<file path="src/rtl/aes_seq_ctrl.sv">
// AES-128 encrypt sequencer: drives an external combinational round unit for
// ten rounds, then writes the ciphertext back to the register file one 32-bit
// word per cycle, yielding to the pipeline's own WB writes.
module aes_seq_ctrl #(
  parameter int unsigned WR_WORDS = 4
) (
  input  logic         in_clk,
  input  logic         in_rst,
  input  logic         in_start,
  input  logic [127:0] in_cipherkey,
  input  logic [127:0] in_state,
  input  logic [4:0]   in_dst_base,
  input  logic         in_wb_regWrite,
  input  logic [127:0] in_rnd_state_next,
  input  logic [127:0] in_rnd_key_next,
  output logic [127:0] out_rnd_state,
  output logic [127:0] out_rnd_key,
  output logic [7:0]   out_rnd_rcon,
  output logic         out_rnd_final,
  output logic         out_aes_wr_en,
  output logic [4:0]   out_aes_wr_addr,
  output logic [31:0]  out_aes_wr_data,
  output logic         out_stall,
  output logic         out_busy,
  output logic         out_done,
  output logic [127:0] out_result
);

  localparam int unsigned DATA_W = 128;
  localparam int unsigned WORD_W = 32;
  localparam int unsigned ADDR_W = 5;
  localparam int unsigned RND_W  = 4;
  localparam int unsigned IDX_W  = 2;

  localparam logic [RND_W-1:0] LAST_RND = RND_W'(10);
  localparam logic [IDX_W-1:0] LAST_W   = IDX_W'(WR_WORDS - 1);

  typedef enum logic [1:0] {
    IDLE  = 2'd0,
    ROUND = 2'd1,
    WB    = 2'd2
  } fsm_t;

  fsm_t               fsm_q;
  fsm_t               fsm_d;
  logic [DATA_W-1:0]  state_reg;
  logic [DATA_W-1:0]  key_reg;
  logic [DATA_W-1:0]  result_q;
  logic [ADDR_W-1:0]  dst_q;
  logic [RND_W-1:0]   rnd_q;
  logic [IDX_W-1:0]   w_q;
  logic               done_q;
  logic               wr_accept;
  logic               last_word;

  // Round constant for the round currently being computed
  function automatic logic [7:0] rcon_of(input logic [RND_W-1:0] r);
    case (r)
      4'd1:    rcon_of = 8'h01;
      4'd2:    rcon_of = 8'h02;
      4'd3:    rcon_of = 8'h04;
      4'd4:    rcon_of = 8'h08;
      4'd5:    rcon_of = 8'h10;
      4'd6:    rcon_of = 8'h20;
      4'd7:    rcon_of = 8'h40;
      4'd8:    rcon_of = 8'h80;
      4'd9:    rcon_of = 8'h1b;
      4'd10:   rcon_of = 8'h36;
      default: rcon_of = 8'h00;
    endcase
  endfunction

  // Pipeline WB has strict priority over the AES write-back
  assign wr_accept = (fsm_q == WB) && !in_wb_regWrite;
  assign last_word = (w_q == LAST_W);

  // FSM state register
  always_ff @(posedge in_clk) begin
    if (in_rst) begin
      fsm_q <= IDLE;
    end else begin
      fsm_q <= fsm_d;
    end
  end

  // FSM next-state logic
  always_comb begin
    fsm_d = fsm_q;
    case (fsm_q)
      IDLE:    if (in_start) fsm_d = ROUND;
      ROUND:   if (rnd_q == LAST_RND) fsm_d = WB;
      WB:      if (wr_accept && last_word) fsm_d = IDLE;
      default: fsm_d = IDLE;
    endcase
  end

  // Datapath registers: round state/key, counters, result and done pulse
  always_ff @(posedge in_clk) begin
    if (in_rst) begin
      state_reg <= '0;
      key_reg   <= '0;
      result_q  <= '0;
      dst_q     <= '0;
      rnd_q     <= '0;
      w_q       <= '0;
      done_q    <= 1'b0;
    end else begin
      done_q <= wr_accept && last_word;
      case (fsm_q)
        IDLE: begin
          if (in_start) begin
            key_reg   <= in_cipherkey;
            state_reg <= in_state ^ in_cipherkey;
            dst_q     <= in_dst_base;
            rnd_q     <= RND_W'(1);
            w_q       <= '0;
          end
        end
        ROUND: begin
          state_reg <= in_rnd_state_next;
          key_reg   <= in_rnd_key_next;
          if (rnd_q == LAST_RND) begin
            w_q <= '0;
          end else begin
            rnd_q <= RND_W'(rnd_q + RND_W'(1));
          end
        end
        WB: begin
          if (wr_accept) begin
            if (last_word) begin
              result_q <= state_reg;
            end else begin
              w_q <= IDX_W'(w_q + IDX_W'(1));
            end
          end
        end
        default: ;
      endcase
    end
  end

  // Output decode from FSM state and datapath registers
  always_comb begin
    out_rnd_rcon    = 8'h00;
    out_rnd_final   = 1'b0;
    out_aes_wr_en   = 1'b0;
    out_aes_wr_addr = '0;
    out_aes_wr_data = '0;
    out_busy        = 1'b0;
    out_stall       = 1'b0;
    case (fsm_q)
      IDLE: begin
        out_stall = in_start;
      end
      ROUND: begin
        out_busy      = 1'b1;
        out_stall     = 1'b1;
        out_rnd_rcon  = rcon_of(rnd_q);
        out_rnd_final = (rnd_q == LAST_RND);
      end
      WB: begin
        out_busy      = 1'b1;
        out_stall     = 1'b1;
        out_aes_wr_en = wr_accept;
        if (wr_accept) begin
          out_aes_wr_addr = ADDR_W'(dst_q + ADDR_W'(w_q));
          case (w_q)
            2'd0:    out_aes_wr_data = state_reg[127:96];
            2'd1:    out_aes_wr_data = state_reg[95:64];
            2'd2:    out_aes_wr_data = state_reg[63:32];
            default: out_aes_wr_data = state_reg[WORD_W-1:0];
          endcase
        end
      end
      default: ;
    endcase
  end

  assign out_rnd_state = state_reg;
  assign out_rnd_key   = key_reg;
  assign out_done      = done_q;
  assign out_result    = result_q;

endmodule

</file>
<file path="config.mk">
export PLATFORM = asap7
export DESIGN_NAME = aes_seq_ctrl
export DESIGN_NICKNAME = d
export VERILOG_FILES = /design/src/rtl/aes_seq_ctrl.sv
export SDC_FILE = /design/constraint.sdc
export NUM_CORES = 1
export LEC_CHECK = 0
export BUFFER_PORTS_ARGS = -buffer_cell BUFx2_ASAP7_75t_R
export CAP_MARGIN = 5
export CORE_AREA = 2.5 2.5 30.1 30.3
export CORNER = WC
export CTS_BUF_LIST = BUFx8_ASAP7_75t_R BUFx16f_ASAP7_75t_R
export DETAILED_ROUTE_END_ITERATION = 8
export DIE_AREA = 0 0 32.6 32.8
export GPL_TIMING_DRIVEN = 0
export PLACE_DENSITY = 0.84
export RECOVER_POWER = 100
export SLEW_MARGIN = 20
export SYNTH_ARGS = -nofsm -noshare
export SYNTH_HDL_FRONTEND = slang
export SYNTH_SLANG_ARGS = --single-unit
</file>
<file path="constraint.sdc">
# times in ps, capacitances in fF
create_clock -name in_clk -period 548 [get_ports in_clk]
set_clock_uncertainty 15 [all_clocks]
set_input_delay 109.6 -clock in_clk [delete_from_list [all_inputs] [get_ports in_clk]]
set_output_delay 109.6 -clock in_clk [all_outputs]
set_load 1 [all_outputs]
</file>
Word-level counts from Yosys, hierarchy flattened

Memory sizes are Yosys's and may differ from the RTL's. A register that Yosys moved wholly into a read port is not among the register bits.
Index checks and enable logic that the tools add are counted.

Register bits: 398
Latch bits: 0
RAM bits: 0
Bits in read-only memories: 128
Input bits: 521
Output and inout bits: 434
Logic and storage cells: 67
Memories: 1

$add $sub $neg: 3
$mul: 0
Div/mod/pow operators: 0
Order comparisons: 0
Eq/ne operators: 12
Shift-type cells: 0
Multiplexer cells: 28
Bitwise operators: 1
Reductions and logical operators: 14

Memories:

| memory          | words | width | read ports | clocked after Yosys merged registers in | wr ports | RTL line | source |
|---|---|---|---|---|---|---|---|
| (no name shown) | 16    | 8     | 1          | 1                                       | 0        | 58       | `case (r)` |

Operators by type and width:

| cell                | number |
|---|---|
| $pmux 128 s2        | 2 |
| $mux 128            | 2 |
| $xor 128x128->128   | 1 |
| $pmux 32 s3         | 1 |
| $mux 32             | 2 |
| $mux 4              | 4 |
| $mux 2              | 7 |
| $pmux 2 s3          | 2 |
| $mux 5              | 2 |
| $ne 2x2->1 const B  | 5 |
| $reduce_and 3->1    | 3 |
| $mux 8              | 1 |
| $pmux 4 s2          | 1 |
| $eq 2x2->1 const B  | 3 |
| $add 5x2->5         | 1 |
| $reduce_and 5->1    | 1 |
| $add 4x1->4 const B | 1 |
| $eq 2x1->1 const B  | 2 |
| $eq 4x4->1 const B  | 1 |
| $logic_not 2->1     | 2 |
| $reduce_and 2->1    | 2 |
| $mux 1              | 3 |
| $reduce_bool 3->1   | 1 |
| $add 2x1->2 const B | 1 |
| other kinds (6)     | 7 |

Depth between registers and ports, before layout

Gate-level depths: netlist of the first run.

Depth after elaboration: 5
Gate-level depth with buffers: 9
Mapped depth without buffers: 6

Least setup slack after synthesis of the first run

No wires, ideal clock.

Path type: register to output
From: register w_q[0]
To: output out_aes_wr_addr[4]
Arrival time: 405.6 ps
Required time: 423.4 ps
Setup slack: 17.8 ps
Stages on the path, launching flop included: 9
Buffers on the path: 2
Path through: DFFHQNx1 BUFx3 BUFx2 OR2x2 FAx1 INVx1 OR3x1 XOR2x2 AND2x2

Cells in the longest elaborated chain, start to end: 3

Ends and longest elaborated chain:

| item                     | RTL line | source |
|---|---|---|
| start: declaration       | 51       | `logic [IDX_W-1:0] w_q;` |
| start signal: assignment | 133      | `w_q <= IDX_W'(w_q + IDX_W'(1));` |
| $add 5x2->5              | 166      | `out_aes_wr_addr = ADDR_W'(dst_q + ADDR_W'(w_q));` |
| $mux 5                   | 165      | `if (wr_accept) begin` |
| $mux 5                   | 151      | `case (fsm_q)` |
| end: declaration         | 21       | `output logic [4:0] out_aes_wr_addr,` |

Every way passes these cells.

Worst setup path after layout of the first run

Ends and elaborated chain as after synthesis.

==> flow_summary_export.csv, run 1 <==
group,metric,value,unit
job,drv_cap,0,
yosys,synthDistinctLibCells,34,
worst_setup_path,max_stage_delay,81,ps
detailed_routing,m4_length,2.84,mm
grt,grt_pass1_wl,20.2,mm
power_and_ir_drop,ir_drop,2.90,mV
layout,areaGrowthSynthToFinish,28.6,%
min_path,hold_start,"in_wb_regWrite",
detailed_routing,vias,32366,
timing,rsz0062_at_grt,"true",
timing,slew_headroom,56.1,%
yosys,synth-seq-area-share,35.4,%
cts,cts_tree,"built",
detailed_routing,vias_per_cell,7.82,
worst_setup_path,reg2reg_slack,-33,ps
floorplanning,die-area,1070,µm²
layout,layout-drive-gt1-share,59.9,%
cts,numCtsBuffers,24,
timing,final_hold_viol_count,0,
detailed_routing,wl_m2,4.73,mm
layout,final_cell_mix,"BUFx2 (1292), DFFHQNx1 (404), INVx1 (398), OA211x2 (297), AND2x2 (267)",
placement,io_buffers,954,
worst_setup_path,cp-startpoint,"w_q[0]$_SDFFE_PP0P_",
detailed_routing,highest_layer,"M6",
grt,grt_overflow,0,
run_status,violations,"negative setup slack",
cts,cts-htree-levels,1,
worst_setup_path,worstReg2RegStart,"fsm_q[1]$_SDFFE_PP0P_",
power_and_ir_drop,p_per_area,4260,nW/µm²
worst_setup_path,crit_path_end,"out_aes_wr_addr[4]",
layout,nets,4385,
detailed_routing,drc,0,
grt,track_usage,16.2,%
timing,setup_slack,-160,ps
yosys,synth_compound_area_share,24.4,%
worst_setup_path,cp-start-kind,"flip-flop",
placement,dp_hpwl,12.9,mm
run_status,outcome,"finished with violations",
floorplanning,start_util,44.1,%
cts,clockBufferDepth,3,
yosys,ys.warnings.count,1,
placement,dpl_cell_area,412,µm²
detailed_routing,dr_wl_m3,6.64,mm
layout,diodes,0,
placement,place.gp.congestion,0.696,
worst_setup_path,worstPathArrival,584,ps
power_and_ir_drop,leakage,6270,nW
worst_setup_path,worstPathRequired,423,ps
yosys,synth_comb_area_leader,"compound AO/OA/AOI/OAI gates",
cts,cts-root-buf,"BUFx8",
worst_setup_path,rr_endpoint,"out_rnd_key[94]$_SDFFE_PP0P_",
floorplanning,coreArea,758,µm²
yosys,avgSynthCellArea,0.118,µm²
floorplanning,placementRows,102,
timing,finalCriticalPeriod,708,ps
timing,report.final.slew_viol_count,0,
yosys,synthCells,2844,
floorplanning,ioPinCount,955,
yosys,synth_nets,3366,
cts,clock-sinks,406,
worst_setup_path,cpMaxStageDelayCell,"DFFHQNx1",
timing,fmax,1410,MHz
power_and_ir_drop,design_power_total,1.83,mW
grt,grt_pass1_vias,27375,
yosys,yosys_register_bits,406,
min_path,hold_path.class,"in -> reg",
timing,setup_viol,400,
detailed_routing,wl_per_cell,3.73,µm
worst_setup_path,worst_r2r_path_depth,10,
layout,fin_area,431,µm²
yosys,yosys.area_share.simple,16.0,%
yosys,synthAdderAreaFrac,0.0610,%
yosys,synth_area,335,µm²
worst_setup_path,worst-path-max-fanout,5,
layout,layout_commonest_cell,"BUFx2",
cts,clk_pin_slew_worst_paths,26,ps
timing,tightest_slew,140,ps
detailed_routing,drt_iter0_drc,740,
grt,grt_start_max_net_pins,25,
yosys,synth_xor_area_share,6.37,%
floorplanning,die_x,32.6,µm
timing,min_period_over_period,129,%
cts,clock_latency,140,ps
detailed_routing,dr.pass1.iters,6,
detailed_routing,ant_nets,0,
worst_setup_path,crit_chain,"BUFx6f, BUFx12f, OR2x2, FAx1, INVx1, OR3x1, XOR2x2, AND2x2, BUFx3",
worst_setup_path,crit_type,"reg -> out",
floorplanning,fp.dieH,32.8,µm
worst_setup_path,critPathCaptureType,"output pin",
detailed_routing,postRouteWirelength,15.4,mm
## layer usage
| layer | vias to the layer above | GRT usage, % |
|---|---|---|
| M1 | 11326 | - |
| M2 | 16842 | 31.7 |
| M3 | 3454 | 30.7 |
| M4 | 712 | 10.7 |
| M5 | 32 | 7.04 |
| M6 | 0 | 0 |
| M7 | - | 0 |
## cell families after synthesis
family	Yosys count
adder cells (fa/ha/maj)	1
flip-flops	406
AND/OR/NAND/NOR	605
XOR/XNOR	133
buffers and inverters	932
AO/OA/AOI/OAI	767
## cells in the mapped netlist
cell / count / area share (%)
INVx2: 1 / 0.017
XNOR2x2: 3 / 0.14
OA31x2: 1 / 0.065
AO21x1: 261 / 6.8
AOI21x1: 3 / 0.10
AO22x1: 1 / 0.039
OA21x2: 38 / 1.2
AND2x4: 1 / 0.044
FAx1: 1 / 0.061
BUFx12f: 1 / 0.078
NOR3x2: 1 / 0.087
BUFx3: 122 / 3.2
NAND3x2: 1 / 0.087
NAND2x1: 41 / 1.1
AO32x1: 162 / 5.6
BUFx2: 396 / 8.6
OR2x2: 4 / 0.10
DFFHQNx1: 406 / 35
XOR2x2: 130 / 6.2
AOI211x1: 2 / 0.10
AND4x1: 3 / 0.091
NAND2x2: 1 / 0.044
OR4x1: 4 / 0.12
INVx4: 1 / 0.026
AND3x1: 135 / 3.5
NOR2x1: 12 / 0.31
BUFx4f: 1 / 0.035
OA211x2: 297 / 10
OR3x1: 131 / 3.4
OAI21x1: 1 / 0.035
INVx1: 393 / 5.1
AND2x2: 271 / 7.1
BUFx6f: 17 / 0.74
AOI22x1: 1 / 0.044
## how the worst min path moves through the flow
stage                     cells past startpoint  slack [ps]                             end
after floorplan                               2         108             w_q[1]$_SDFFE_PP0P_
after global placement                        3         116  out_rnd_state[17]$_SDFFE_PP0P_
after detailed placement                      3         115  out_rnd_state[17]$_SDFFE_PP0P_
after CTS                                     4          16             w_q[1]$_SDFFE_PP0P_
after global routing                          4          16             w_q[1]$_SDFFE_PP0P_
final                                         4          23             w_q[1]$_SDFFE_PP0P_
## power by group
| group | internal [mW] | total (mW) | switching, mW |
|---|---|---|---|
| clock | 0.278 | 0.536 | 0.257 |
| sequential | 0.756 | 0.774 | 0.0171 |
| combinational | 0.283 | 0.524 | 0.236 |
## critical path, delay by kind of cell (launching register included)
kind | cells | cell delay [ps]
flip-flops | 1 | 81
AND/OR/NAND/NOR | 3 | 122
XOR/XNOR | 1 | 52
adder cells (fa/ha/maj) | 1 | 63
buffers and inverters | 4 | 124
## cell type report
cell class / instances / area (µm²)
plain buffers: 532 / 45.4
clock buffers: 30 / 8.89
flip-flops and latches: 406 / 118
well taps: 256 / 7.46
multi-input cells: 1506 / 157
inverters: 395 / 17.3
repair buffers: 998 / 74.5
fillers: 3885 / 328
clock inverters: 14 / 1.49
## sequential cells by signal, indices dropped and copies added (netlist names), named ones only
signal and count:
out_result 128, out_rnd_key 128, out_rnd_state 128, dst_q 5, rnd_q 4, fsm_q 2
w_q 2, out_done 1
## stage by stage
step	hold slack (ps)	worst slack (ps)	cells	TNS [ps]	utilization, %
global route	16.5	-179	4137	-12827	56.8
detailed placement	115	-103	4054	-9141	54.3
floorplan	108	17.8	2844	0	-
global placement	116	-103	4054	-8838	54.3
CTS	16.4	-154	4121	-4713	56.4
finish	22.7	-160	4137	-9853	56.8
## repair_timing
| item | 4_1_cts | 5_1_grt |
|---|---|---|
| cloned | 2 | 2 |
| gates resized for setup | 127 | 74 |
| endpoints found under the hold margin | 1 | 0 |
| endpoints found under the setup margin | 310 | 216 |
| hold buffers | 1 | 0 |
| pin swaps | 13 | 25 |
| setup buffers | 23 | 18 |
(Power assumes the default switching activity.)
==> inputs of run 2 (changes only) <==
- CORE_AREA: 2.5 2.5 30.1 30.3 -> 1 1 32 32.2
- DIE_AREA: 0 0 32.6 32.8 -> 0 0 33 33.2
- PLACE_DENSITY: 0.84 -> 0.71
- SKIP_LAST_GASP: unset -> 1
==> run 2 against run 1 <==
Compared with the run above:
- the flow still finishes with violations (negative setup slack)
- core utilization down 11 points
- combinational power up 6.5%
- final cell count up 0.97%
- routed wire length down 4.6%
- clock-buffer cell count unchanged
- worst hold slack worse by 5.3 ps
- via count down 2.5%
- sequential share of layout area down 0.63 points
- clock power about the same
==> flow_summary_export.csv, run 2 (synthesized netlist as in run 1, its figures left out) <==
group,metric,value,unit
run_status,outcome,"finished with violations",
run_status,violations,"negative setup slack",
detailed_routing,postRouteWirelength,14.7,mm
power_and_ir_drop,leakage,6440,nW
placement,pre_cts_ws,-98.3,ps
layout,final_cell_mix,"BUFx2 (1308), DFFHQNx1 (404), INVx1 (394), OA211x2 (297), AND2x2 (269)",
cts,clk_pin_slew_worst_paths,29,ps
cts,clock-sinks,406,
floorplanning,coreArea,961,µm²
power_and_ir_drop,p_per_area,4240,nW/µm²
cts,numCtsBuffers,25,
layout,areaGrowthSynthToFinish,31.6,%
detailed_routing,drc,0,
worst_setup_path,worstPathRequired,423,ps
grt,grt_pass1_wl,19.1,mm
timing,min_period_over_period,130,%
timing,rsz0062_at_grt,"true",
layout,nets,4393,
grt,grt_busiest_layer,"M2",
detailed_routing,vias_per_cell,7.55,
worst_setup_path,worst-path-max-fanout,5,
min_path,hold_path.class,"in -> reg",
worst_setup_path,cp-start-kind,"flip-flop",
placement,dp_hpwl,11.9,mm
cts,cts_tree,"built",
detailed_routing,drt_iter0_drc,584,
worst_setup_path,critPathCaptureType,"output pin",
worst_setup_path,crit_type,"reg -> out",
timing,fmax,1400,MHz
grt,grt_start_max_net_pins,24,
grt,track_usage,15.0,%
floorplanning,placementRows,115,
worst_setup_path,worstPathArrival,589,ps
floorplanning,die_x,33,µm
grt,use_m2,32.7,%
layout,layout_commonest_cell,"BUFx2",
detailed_routing,vias,31542,
layout,utilization,45.9,%
grt,grtUsagem4,6.93,%
timing,setup_viol,232,
detailed_routing,wl_per_cell,3.52,µm
grt,grt_overflow,0,
placement,io_buffers,954,
cts,clock_latency,148,ps
cts,cts-root-buf,"BUFx8",
timing,setup_slack,-166,ps
grt,grt_pass1_vias,27125,
cts,clockBufferDepth,3,
timing,tightest_slew,153,ps
timing,timing.setup.tns,-8458,ps
placement,place.gp.congestion,0.649,
timing,finalCriticalPeriod,714,ps
grt,use_m3,29.6,%
floorplanning,die-area,1100,µm²
floorplanning,ioPinCount,955,
timing,slew_headroom,52.1,%
layout,diodes,0,
detailed_routing,ant_nets,0,
detailed_routing,dr.pass1.iters,6,
layout,layout-drive-gt1-share,60.2,%
power_and_ir_drop,ir_drop,2.15,mV
timing,report.final.slew_viol_count,0,
cts,cts-htree-levels,1,
floorplanning,fp.dieH,33.2,µm
timing,final_hold_viol_count,0,
job,drv_cap,0,
floorplanning,start_util,34.8,%
[run 2: changes by cell type in the layout (fill, tap and decap cells not counted), sizes merged]
cell / change
BUF: +7
CKINVDC: +2
INV: -1
[run 2: where the power goes]
group,total [mW],switching [mW],internal (mW),leakage [nW]
clock network,0.539,0.266,0.273,208
registers,0.774,0.0167,0.756,1100
logic,0.558,0.244,0.309,5140
[run 2: cell type report]
class	count	area [µm²]
Inverter	395	17.4
Timing Repair Buffer	1036	82.0
Tap cell	288	8.40
Fill cell	4998	520
Clock buffer	30	8.60
Buffer	501	46.5
Clock inverter	15	2.19
Sequential cell	406	118
Multi-Input combinational cell	1506	157
[run 2: final timing paths]
| check | from | to | slack (ps) | cells past startpoint |
|---|---|---|---|---|
| worst max register to register | fsm_q[1]$_SDFFE_PP0P_ | out_rnd_key[92]$_SDFFE_PP0P_ | -46 | 14 |
| worst min-delay path | in_rnd_state_next[27] | out_rnd_state[27]$_SDFFE_PP0P_ | 17 | 3 |
| worst min register to register | out_rnd_key[33]$_SDFFE_PP0P_ | out_rnd_key[33]$_SDFFE_PP0P_ | 99 | 2 |
| worst max-delay path | w_q[0]$_SDFFE_PP0P_ | out_aes_wr_data[29] | -166 | 10 |
[run 2: worst max-delay path, cell delays in order (launching register included)]
cell      delay [ps]
DFFHQNx1          80
BUFx6f            32
BUFx3             31
BUFx4f            39
BUFx12f           32
NAND2x1           13
OA211x2           68
AO21x1            39
AO32x1            46
BUFx2             30
BUFx2             32
[run 2: through the flow]
stage	hold slack (ps)	power [mW]	instance area [µm²]	cells
floorplan	108	1.12	335	2844
global placement	115	1.31	413	4086
detailed placement	116	1.31	413	4086
CTS	5.81	1.83	427	4150
global route	8.01	1.92	441	4177
finish	17.3	1.87	441	4177
[run 2: metal layers]
metal,up-vias,wire length (µm)
M1,11341,-
M2,16668,5140
M3,2911,6710
M4,610,2080
M5,8,773
M6,4,13
M7,-,0
[run 2: repair_timing]
item,in CTS,in global routing
hold buffers,1,0
hold endpoints to repair,2,0
resized for setup,83,264
setup buffers,17,44
gates cloned,3,21
pin swaps,6,38
endpoints found under the setup margin,273,274
==> inputs of run 3 (changes only) <==
- ABC_AREA: unset -> 1
- CORE_AREA: 1 1 32 32.2 -> 1 1 31.3 31.5
- DIE_AREA: 0 0 33 33.2 -> 0 0 32.3 32.5
- PLACE_DENSITY: 0.71 -> 0.72
==> run 3 against run 2 <==
Compared with the run above:
- the run still ends with negative setup slack unresolved
- non-clock buffer count down 172
- routed wire length down 5.5%
- worst hold slack better by 3.8 ps
- critical path type unchanged
==> flow_summary_export.csv, run 3 <==
group,metric,value,unit
worst_setup_path,worstReg2RegStart,"fsm_q[1]$_SDFFE_PP0P_",
yosys,synth_ff_type,"DFFHQNx1",
detailed_routing,vias,30324,
cts,clock-sinks,406,
placement,pre_cts_ws,-109,ps
timing,fmax,1530,MHz
yosys,yosys.area.top_type_share,37.1,%
power_and_ir_drop,p_per_area,4300,nW/µm²
timing,slew_headroom,52.0,%
yosys,avgSynthCellArea,0.118,µm²
layout,diodes,0,
yosys,synthDistinctLibCells,25,
yosys,synthMostInstantiatedCell,"INVx1",
detailed_routing,wl_per_cell,3.44,µm
timing,report.final.slew_viol_count,0,
yosys,yosys_register_bits,406,
cts,numCtsBuffers,24,
worst_setup_path,critPathCaptureType,"output pin",
detailed_routing,drt_iter0_drc,578,
min_path,hold_path.class,"in -> reg",
yosys,synth.largest_area_cell,"DFFHQNx1",
timing,setup_slack,-105,ps
placement,dp_hpwl,11.3,mm
cts,cts-htree-levels,1,
layout,layout-drive-gt1-share,56.5,%
detailed_routing,vias_per_cell,7.51,
layout,layout_commonest_cell,"BUFx2",
layout,multiInputGateArea,159,µm²
worst_setup_path,worstPathArrival,529,ps
worst_setup_path,worst-path-max-fanout,7,
layout,fillers,4820,
yosys,synthCells,2695,
worst_setup_path,worstPathRequired,423,ps
timing,finalCriticalPeriod,653,ps
yosys,synth_nets,3217,
timing,tightest_slew,154,ps
floorplanning,start_util,34.9,%
timing,min_period_over_period,119,%
detailed_routing,drc,0,
floorplanning,placementRows,112,
cts,cts-root-buf,"BUFx8",
worst_setup_path,reg2reg_slack,-81,ps
grt,track_usage,15.0,%
job,drv_cap,0,
detailed_routing,postRouteWirelength,13.9,mm
placement,place.gp.congestion,0.669,
placement,io_buffers,953,
grt,grt_pass1_wl,18.5,mm
layout,layout.area.seq,118,µm²
floorplanning,ioPinCount,955,
detailed_routing,dr.pass1.iters,4,
timing,final_hold_viol_count,0,
yosys,synth_area,319,µm²
yosys,synth-seq-area-share,37.1,%
layout,final_cell_mix,"BUFx2 (1240), INVx1 (410), DFFHQNx1 (404), AO21x1 (306), OA21x2 (232)",
worst_setup_path,worst_r2r_path_depth,15,
floorplanning,coreArea,914,µm²
worst_setup_path,crit_path_end,"out_aes_wr_data[14]",
layout,utilization,45.8,%
floorplanning,fp.dieH,32.5,µm
grt,grt_pass1_vias,26432,
cts,clock_latency,139,ps
power_and_ir_drop,leakage,5870,nW
run_status,violations,"negative setup slack",
worst_setup_path,crit_type,"reg -> out",
floorplanning,die-area,1050,µm²
cts,clk_pin_slew_worst_paths,25,ps
yosys,netlist_top_cells_count,"INVx1 (412), DFFHQNx1 (406), BUFx2 (337)",
timing,setup_viol,65,
cts,cts_tree,"built",
yosys,yosys-top-cells-area,"DFFHQNx1 (37%), AO21x1 (8.8%), BUFx2 (7.7%), OA21x2 (7.4%), XOR2x2 (6.4%)",
detailed_routing,ant_nets,0,
timing,rsz0062_at_grt,"true",
cts,clockBufferDepth,3,
grt,grt_start_max_net_pins,24,
layout,nets,4263,
layout,areaGrowthSynthToFinish,31.4,%
run_status,outcome,"finished with violations",
timing,timing.setup.tns,-5014,ps
yosys,async_flop_share,0,%
power_and_ir_drop,ir_drop,2.57,mV
floorplanning,die_x,32.3,µm
worst_setup_path,cp-start-kind,"flip-flop",
grt,grt_overflow,0,
worst_setup_path,cp-startpoint,"fsm_q[1]$_SDFFE_PP0P_",
yosys,ys.warnings.count,1,
run 3: cell types whose count changed in the layout (fill, tap and decap cells not counted), sizes merged, moves of 34 or more:
| cell | change |
|---|---|
| NOR2 | +45 |
| OA21 | +194 |
| AND2 | -107 |
| OA211 | -167 |
| NAND2 | +113 |
| BUF | -170 |
| AO32 | -34 |
| OR3 | -128 |
| AO21 | +60 |
run 3: kinds of logic (layout without fill, tap and decap cells):
| family | Yosys count | after routing | synth area share [%] |
|---|---|---|---|
| compound gates | 872 | 872 | 28.0 |
| xor+xnor | 128 | 128 | 6.44 |
| fa+ha+maj | 1 | 1 | 0.0640 |
| buf+inv | 764 | 1827 | 13.8 |
| flops | 406 | 406 | 37.1 |
| simple gates | 524 | 524 | 14.6 |
run 3: worst min-delay path by stage:
stage,cells past startpoint,slack [ps],from,endpoint
after global placement,3,88,out_result[4]$_SDFFE_PP0P_,out_result[4]$_SDFFE_PP0P_
after floorplan,3,90,out_result[1]$_SDFFE_PP0P_,out_result[1]$_SDFFE_PP0P_
after detailed placement,3,88,out_result[1]$_SDFFE_PP0P_,out_result[1]$_SDFFE_PP0P_
after global routing,3,13,in_dst_base[3],dst_q[3]$_SDFFE_PP0P_
after CTS,3,11,in_rst,w_q[1]$_SDFFE_PP0P_
final,3,21,in_dst_base[3],dst_q[3]$_SDFFE_PP0P_
run 3: cell type report:
type | count | share of cell area (%)
buffer | 341 | 6.72
clock buffer | 32 | 2.17
clock inverter | 11 | 0.219
inverter | 419 | 4.44
multi-input combinational | 1525 | 37.9
sequential | 406 | 28.2
tap | 281 | 1.95
timing repair buffer | 1024 | 18.3
run 3: power by group:
part | switching (mW) | internal (mW) | total [mW]
clock | 0.249 | 0.279 | 0.528
combinational | 0.235 | 0.261 | 0.501
sequential | 0.0226 | 0.749 | 0.773
run 3: per-stage QoR:
step | cell area [µm²] | instances | total power, mW | hold WS [ps]
2_1_floorplan | 319 | 2695 | 1.09 | 89.8
3_3_place_gp | 397 | 3929 | 1.27 | 87.5
3_5_place_dp | 397 | 3929 | 1.28 | 88.3
4_1_cts | 416 | 4023 | 1.80 | 10.9
5_1_grt | 419 | 4039 | 1.85 | 12.6
6_report | 419 | 4039 | 1.80 | 21.2
run 3: metal layers:
layer	GRT usage [%]	wire [µm]
M2	32.7	4810
M3	29.4	6270
M4	7.26	2100
M5	4.48	721
M6	0	0
M7	0	0
run 3: timing repair:
action                     in CTS  in global routing
pin swaps                       8                 12
hold buffers                    4                  0
setup endpoints to repair     125                299
gates resized for setup       184                102
setup buffers                  42                 25
hold endpoints to repair        6                  0
gates cloned                    6                  1
run 3: critical path, cell delays in order, from the launching register on:
cell      delay, ps
DFFHQNx1         82
BUFx6f           36
INVx4            10
AND3x1           37
BUFx6f           29
INVx4            10
NOR2x2           42
BUFx6f           45
AND2x2           33
AO21x1           32
BUFx3            32
